[src/rtl/pll_fracn_fb_divider_if.sv]
// Control/status bundle for the fractional-N feedback divider.
// The master supplies enable and the division word; the slave returns the feedback timing outputs.
interface pll_fracn_fb_divider_if #(
  parameter int INT_WIDTH  = 4,
  parameter int FRAC_WIDTH = 4
);
  logic                   en;
  logic [INT_WIDTH-1:0]   int_div;
  logic [FRAC_WIDTH-1:0]  frac_div;
  logic                   div_pulse;
  logic                   div_clk;
  logic [INT_WIDTH+1:0]   cur_mod;
  logic                   clamp_err;

  modport master (
    output en, int_div, frac_div,
    input  div_pulse, div_clk, cur_mod, clamp_err
  );

  modport slave (
    input  en, int_div, frac_div,
    output div_pulse, div_clk, cur_mod, clamp_err
  );
endinterface

[src/rtl/pll_fracn_fb_divider.sv]
// Fractional-N feedback divider: per-period modulus from a first-order accumulator
// or a MASH-1-1 modulator, with a one-cycle end-of-period pulse and a ~50% divided clock.
module pll_fracn_fb_divider #(
  parameter int INT_WIDTH  = 4,
  parameter int FRAC_WIDTH = 4,
  parameter int ORDER      = 1
) (
  input  logic                  clk,
  input  logic                  rstn,
  pll_fracn_fb_divider_if.slave bus
);
  localparam int MW      = INT_WIDTH + 2;
  localparam int MIN_MOD = 2;

  generate
    if (ORDER != 1 && ORDER != 2) begin : g_bad_order
      $error("pll_fracn_fb_divider: ORDER must be 1 or 2");
    end
  endgenerate

  typedef enum logic {IDLE, RUN} state_t;

  state_t                 state_q, state_d;
  logic [MW-1:0]          cnt_q, cnt_d;
  logic [MW-1:0]          cur_mod_q, cur_mod_d;
  logic [FRAC_WIDTH-1:0]  acc1_q, acc1_d;
  logic [FRAC_WIDTH-1:0]  acc2_q, acc2_d;
  logic                   c2_prev_q, c2_prev_d;
  logic                   clamp_q, clamp_d;
  logic                   div_pulse_q, div_pulse_d;
  logic                   div_clk_q, div_clk_d;

  logic [FRAC_WIDTH:0]    s1, s2;
  logic [FRAC_WIDTH-1:0]  acc1_nx, acc2_nx;
  logic                   c1, c2;
  logic [MW-1:0]          off;
  logic [MW-1:0]          m_raw;
  logic [MW-1:0]          m_final;
  logic                   clamp_hit;
  logic                   load;

  // Modulus for the next period, evaluated every cycle but only committed on load.
  always_comb begin
    s1      = {1'b0, acc1_q} + {1'b0, bus.frac_div};
    c1      = s1[FRAC_WIDTH];
    acc1_nx = s1[FRAC_WIDTH-1:0];
    s2      = {1'b0, acc2_q} + {1'b0, acc1_nx};
    c2      = s2[FRAC_WIDTH];
    acc2_nx = s2[FRAC_WIDTH-1:0];
    if (ORDER == 2) begin
      off = MW'(c1) + MW'(c2) - MW'(c2_prev_q);
    end else begin
      off = MW'(c1);
    end
    m_raw     = {2'b00, bus.int_div} + off;
    clamp_hit = $signed(m_raw) < $signed(MW'(MIN_MOD));
    m_final   = clamp_hit ? MW'(MIN_MOD) : m_raw;
  end

  always_comb begin
    state_d   = state_q;
    cnt_d     = cnt_q;
    cur_mod_d = cur_mod_q;
    acc1_d    = acc1_q;
    acc2_d    = acc2_q;
    c2_prev_d = c2_prev_q;
    clamp_d   = clamp_q;
    load      = 1'b0;

    if (!bus.en) begin
      state_d   = IDLE;
      cnt_d     = '0;
      cur_mod_d = '0;
      acc1_d    = '0;
      acc2_d    = '0;
      c2_prev_d = 1'b0;
      clamp_d   = 1'b0;
    end else begin
      case (state_q)
        IDLE:    load = 1'b1;
        RUN: begin
          if (cnt_q == '0) load = 1'b1;
          else             cnt_d = cnt_q - MW'(1);
        end
        default: load = 1'b1;
      endcase

      if (load) begin
        state_d   = RUN;
        cnt_d     = m_final - MW'(1);
        cur_mod_d = m_final;
        acc1_d    = acc1_nx;
        if (ORDER == 2) begin
          acc2_d    = acc2_nx;
          c2_prev_d = c2;
        end
        clamp_d   = clamp_q | clamp_hit;
      end
    end

    // Outputs are registered from next-state so they toggle cleanly on the clock edge.
    div_pulse_d = (state_d == RUN) && (cnt_d == '0);
    div_clk_d   = (state_d == RUN) && (cnt_d >= (cur_mod_d >> 1));
  end

  always_ff @(posedge clk or negedge rstn) begin
    if (!rstn) begin
      state_q     <= IDLE;
      cnt_q       <= '0;
      cur_mod_q   <= '0;
      acc1_q      <= '0;
      acc2_q      <= '0;
      c2_prev_q   <= 1'b0;
      clamp_q     <= 1'b0;
      div_pulse_q <= 1'b0;
      div_clk_q   <= 1'b0;
    end else begin
      state_q     <= state_d;
      cnt_q       <= cnt_d;
      cur_mod_q   <= cur_mod_d;
      acc1_q      <= acc1_d;
      acc2_q      <= acc2_d;
      c2_prev_q   <= c2_prev_d;
      clamp_q     <= clamp_d;
      div_pulse_q <= div_pulse_d;
      div_clk_q   <= div_clk_d;
    end
  end

  assign bus.div_pulse = div_pulse_q;
  assign bus.div_clk   = div_clk_q;
  assign bus.cur_mod   = cur_mod_q;
  assign bus.clamp_err = clamp_q;
endmodule

[src/flat_wrapper.sv]
// flat-port wrapper written by rule: the top's interface ports become plain ports
module pll_fracn_fb_divider_flat 
#(
  parameter int INT_WIDTH  = 4,
  parameter int FRAC_WIDTH = 4,
  parameter int ORDER      = 1
)
  (clk, rstn, bus_en, bus_int_div, bus_frac_div, bus_div_pulse, bus_div_clk, bus_cur_mod, bus_clamp_err);
  pll_fracn_fb_divider_if #(.INT_WIDTH(INT_WIDTH), .FRAC_WIDTH(FRAC_WIDTH)) bus_i ();
  input  logic clk;
  input  logic rstn;
  input wire logic [$bits(bus_i.en)-1:0] bus_en;
  input wire logic [$bits(bus_i.int_div)-1:0] bus_int_div;
  input wire logic [$bits(bus_i.frac_div)-1:0] bus_frac_div;
  output wire logic [$bits(bus_i.div_pulse)-1:0] bus_div_pulse;
  output wire logic [$bits(bus_i.div_clk)-1:0] bus_div_clk;
  output wire logic [$bits(bus_i.cur_mod)-1:0] bus_cur_mod;
  output wire logic [$bits(bus_i.clamp_err)-1:0] bus_clamp_err;
  assign bus_i.en = bus_en;
  assign bus_i.int_div = bus_int_div;
  assign bus_i.frac_div = bus_frac_div;
  assign bus_div_pulse = bus_i.div_pulse;
  assign bus_div_clk = bus_i.div_clk;
  assign bus_cur_mod = bus_i.cur_mod;
  assign bus_clamp_err = bus_i.clamp_err;
  pll_fracn_fb_divider #(.INT_WIDTH(INT_WIDTH), .FRAC_WIDTH(FRAC_WIDTH), .ORDER(ORDER)) u_core (.clk(clk), .rstn(rstn), .bus(bus_i));
endmodule
[config.mk]
export PLATFORM = ihp-sg13g2
export DESIGN_NAME = pll_fracn_fb_divider_flat
export DESIGN_NICKNAME = d
export VERILOG_FILES = /design/src/rtl/pll_fracn_fb_divider_if.sv /design/src/rtl/pll_fracn_fb_divider.sv /design/src/flat_wrapper.sv
export SDC_FILE = /design/constraint.sdc
export NUM_CORES = 1
export LEC_CHECK = 0
export ABC_AREA = 1
export BUFFER_PORTS_ARGS = -buffer_cell sg13g2_buf_1
export CORE_MARGIN = 20
export CORE_UTILIZATION = 45
export DETAILED_ROUTE_END_ITERATION = 10
export PLACE_DENSITY = 0.73
export SLEW_MARGIN = 20
export SYNTH_ARGS = -nofsm -noshare
export SYNTH_HDL_FRONTEND = slang
export SYNTH_SLANG_ARGS = --single-unit
[constraint.sdc]
create_clock -name clk -period 3.7 [get_ports clk]
set_input_delay 0.37 -clock clk [delete_from_list [all_inputs] [get_ports clk]]
set_output_delay 0.37 -clock clk [all_outputs]
set_load 0.01 [all_outputs]
==> metrics.log <==
[metrics] power density over cell area: 295 mW/mm2
[metrics] number of synthesized register bits: 20
[metrics] count of placed standard cells in the final layout, fillers left out: between 150 and 200
[metrics] total standard cell area after synthesis: around 0.0021 mm2
[metrics] Core Util, Final: between 50% and 60%
[metrics] Initial Utilization: 48.6%
[metrics] Port Buffer Count: 19
[metrics] number of H-tree levels: 2
[metrics] drc violations: 0
[metrics] per-cell routed wire length: 19.5 um
[metrics] later-pin clock latency in the skew report: about 190 ps
[metrics] run status: finished clean
[metrics] final max-slew violation count: 0
[metrics] actual transition at the worst max-transition pin: 245 ps
[metrics] clk buf depth: 2
[metrics] number of warnings issued by yosys: 1
[metrics] half-perimeter wire length of the detailed placement result: 2820 um
[metrics] placement row count: 17
[metrics] Final setup violation count: 0
[metrics] number of global-route vias before repair: roughly 1100
[metrics] Placement Cell Area: 0.00229 mm2
[metrics] portion of synthesized cell area occupied by the leading cell type: between 40% and 50%
[metrics] worst-path maximum fanout: 8
[metrics] post-CTS repair timing setup buffer count: 0
[metrics] startpoint kind of the worst setup timing path: flip-flop
[metrics] library cell used as clock root buffer: sg13g2_buf_2
[metrics] capture endpoint of the worst hold path: u_core.bus.cur_mod[0]$_DFFE_PN0P_
[metrics] maximum number of pins on one net before global-route repair: 9
[metrics] grt ovf: 0
[metrics] final layout net count: roughly 190
[metrics] Clock Pin Slew Worst Setup and Hold Paths: 60 ps
[metrics] part of the cycle the worst path needs: 46.1%
[metrics] vias per std cell: 5.78
[metrics] Post-CTS Hold Buffers: 0
[metrics] maximum operating frequency: 586 MHz
[metrics] signal arrival time at the worst endpoint: 1770 ps
[metrics] dominant register cell in the synthesized netlist: sg13g2_dfrbpq_1
[metrics] worst endpoint required time: 3770 ps
[metrics] setup repair after global routing missed its margin: false
[metrics] Initial DRT Pass Iterations: 4
[metrics] leakage component of the power: 137 nW
[metrics] DRT iter0 DRCs: 82
[metrics] leading post-synthesis cells by instance count: sg13g2_nand2_1, sg13g2_dfrbpq_1, sg13g2_inv_1, sg13g2_nand3_1, sg13g2_nand2_2
[metrics] HP Class: reg -> reg
[metrics] total number of tap cells: 0
[metrics] number of standard cells after synthesis: between 150 and 200
[metrics] Synthesized Nets: 162
[metrics] syn_area_per_cell: 14.1 um2
[metrics] ranking of synthesized cells by area: sg13g2_dfrbpq_1, sg13g2_nand2_1, sg13g2_nand2_2, sg13g2_nand3_1, sg13g2_inv_1
[metrics] Worst Setup Path Type: reg -> reg
[metrics] Cell Count Post-Placement: around 170
[metrics] endpoint of the worst register-to-register path: u_core.bus.div_clk$_DFF_PN0_
[metrics] post-layout instance area: 0.00233 mm2
[metrics] min Tclk post-route: 1710 ps
[metrics] final count of hold timing violations: 0
[metrics] Sinks on Clock Net: 20
[metrics] number of gates given a new drive strength after cts: 0
[metrics] Ant. Diodes: 0
[metrics] number of cells on the worst reg-to-reg path: 15
[metrics] Via Count: 1029
[metrics] FF-to-FF Start: u_core.cnt_q[0]$_DFF_PN0_
[metrics] routed wire length: about 3500 um
[metrics] clock buffers created by TritonCTS: 5
[metrics] Filler cells: 262
[metrics] global-route total usage across every layer: 4.47%
[metrics] proportion of synthesized chip area in sequential cells: between 40% and 50%
[metrics] minimum setup slack among reg-to-reg paths: 1990 ps
[metrics] most common cell in the netlist: sg13g2_nand2_1
[metrics] initial antenna violation count: 0
[metrics] routability congestion estimate from global placement: between 0.4 and 0.5
[metrics] setup clock skew after layout: 6.18 ps
[metrics] first-pass GRT wire length: 6060 um
[metrics] largest area contributor in the synthesized netlist: sg13g2_dfrbpq_1
[metrics] instance count along the most critical hold path: 2
[metrics] area overhead of the layout relative to synthesis: 9.63%
[metrics] launch instance of the worst min-delay path: u_core.bus.cur_mod[0]$_DFFE_PN0P_
[metrics] ANT nets after route: 0
[metrics] Max Cap Violations: 0
[metrics] clock tree from TritonCTS: done
[metrics] Rel. slew slack: 90.2%
[metrics] number of top-level pins: 20
[metrics] pins over their fanout limit: 0
[metrics] Yosys cell types: 22
[metrics] kind of capture point of the worst setup path: flip-flop
[metrics] Die Span X: about 110 um
[metrics] Max IR drop VDD: 1.82 mV
[metrics] die height: 109 um
[metrics] share of layout cells above drive strength 1: between 10% and 20%
[metrics] Die Outline Area: 0.0118 mm2
[metrics] Placeable Area: 0.00438 mm2
[metrics] final hold slack: 299 ps
[metrics] total negative setup slack: 0 ps
-- per-stage QoR --
| stage | setup WS (ps) | total power [mW] |
|---|---|---|
| 4_1_cts | 2000 | 0.691 |
| 5_1_grt | 1760 | 0.730 |
| 3_5_place_dp | 1850 | 0.623 |
| 2_1_floorplan | 2110 | 0.566 |
| 6_report | 1990 | 0.688 |
| 3_3_place_gp | 1880 | 0.614 |
-- sequential cells by signal, indices dropped and copies added (netlist names) --
name and cells:
u_core.bus.div_clk 1, u_core.acc1_q 4, u_core.bus.clamp_err 1, u_core.cnt_q 6, u_core.bus.cur_mod 6, u_core.bus.div_pulse 1, u_core.state_q 1
-- worst max-delay path, stage by stage, from the launching register on --
cell             delay (ps)
sg13g2_dfrbpq_1         220
sg13g2_nor3_2           110
sg13g2_inv_2             60
sg13g2_nor2_2            70
sg13g2_inv_1             60
sg13g2_nor2_2            70
sg13g2_a21oi_2          120
sg13g2_nor2_2            90
sg13g2_buf_1            180
sg13g2_nand3_1          130
sg13g2_nand2_1           80
sg13g2_nand3_1           90
sg13g2_a21oi_1          100
sg13g2_nand3_1          100
sg13g2_nand2_2           50
sg13g2_a21oi_2           50
-- worst max-delay path by stage --
stage | from | to | slack, ps | cells past startpoint
after floorplan | bus_frac_div[0] | u_core.bus.div_clk$_DFF_PN0_ | 2110 | 18
after CTS | u_core.cnt_q[0]$_DFF_PN0_ | u_core.bus.div_clk$_DFF_PN0_ | 2000 | 15
after global placement | bus_frac_div[0] | u_core.bus.div_clk$_DFF_PN0_ | 1880 | 15
after global routing | u_core.cnt_q[0]$_DFF_PN0_ | u_core.bus.div_clk$_DFF_PN0_ | 1760 | 15
final | u_core.cnt_q[0]$_DFF_PN0_ | u_core.bus.div_clk$_DFF_PN0_ | 1990 | 15
after detailed placement | bus_frac_div[0] | u_core.bus.div_clk$_DFF_PN0_ | 1850 | 15
-- cell type report --
class                           count  area (um2)  area share, %
Multi-Input combinational cell    110        1030           43.9
Sequential cell                    20         980           42.0
Timing Repair Buffer               22         160           6.84
Inverter                           21         123           5.29
Clock buffer                        5        45.4           1.94
-- kinds of logic (layout without fill, tap and decap cells) --
| group | count (synthesis) | after routing | share of synthesized area, % |
|---|---|---|---|
| AOI/OAI and AO/OA | 19 | 19 | 8.78 |
| xor gates and xnor gates | 5 | 5 | 3.41 |
| buffers and inverters | 21 | 48 | 5.80 |
| DFF | 20 | 20 | 46.0 |
| and+or+nand+nor | 86 | 86 | 36.0 |
-- power by group --
group	switching, mW	total [mW]	internal (mW)
clock network	0.0430	0.0700	0.0268
registers	0.0235	0.392	0.368
logic	0.139	0.226	0.0874
total	0.205	0.688	0.483
-- routing by layer --
layer | wire length, um | vias up | track usage [%] | part of all wire (%)
Metal1 | - | 553 | - | -
Metal2 | 1970 | 462 | 12.3 | 57
Metal3 | 1450 | 14 | 6.39 | 42
Metal4 | 46 | 0 | 0 | 1.3
Metal5 | 0 | - | 0 | 0
-- layout by cell type (no fill, tap or decap) --
cell type and instances:
sg13g2_a21o_1 1, sg13g2_a21oi_1 8, sg13g2_a21oi_2 2, sg13g2_buf_1 22
sg13g2_buf_2 5, sg13g2_dfrbpq_1 20, sg13g2_inv_1 18, sg13g2_inv_2 2
sg13g2_inv_4 1, sg13g2_nand2_1 31, sg13g2_nand2_2 13, sg13g2_nand2b_1 4
sg13g2_nand3_1 15, sg13g2_nand4_1 1, sg13g2_nor2_1 8, sg13g2_nor2_2 6
sg13g2_nor2b_1 2, sg13g2_nor2b_2 2, sg13g2_nor3_2 1, sg13g2_nor4_1 2
sg13g2_o21ai_1 8, sg13g2_or2_2 1, sg13g2_xnor2_1 2, sg13g2_xor2_1 3
Note: power is estimated with default switching activity, not from simulation.
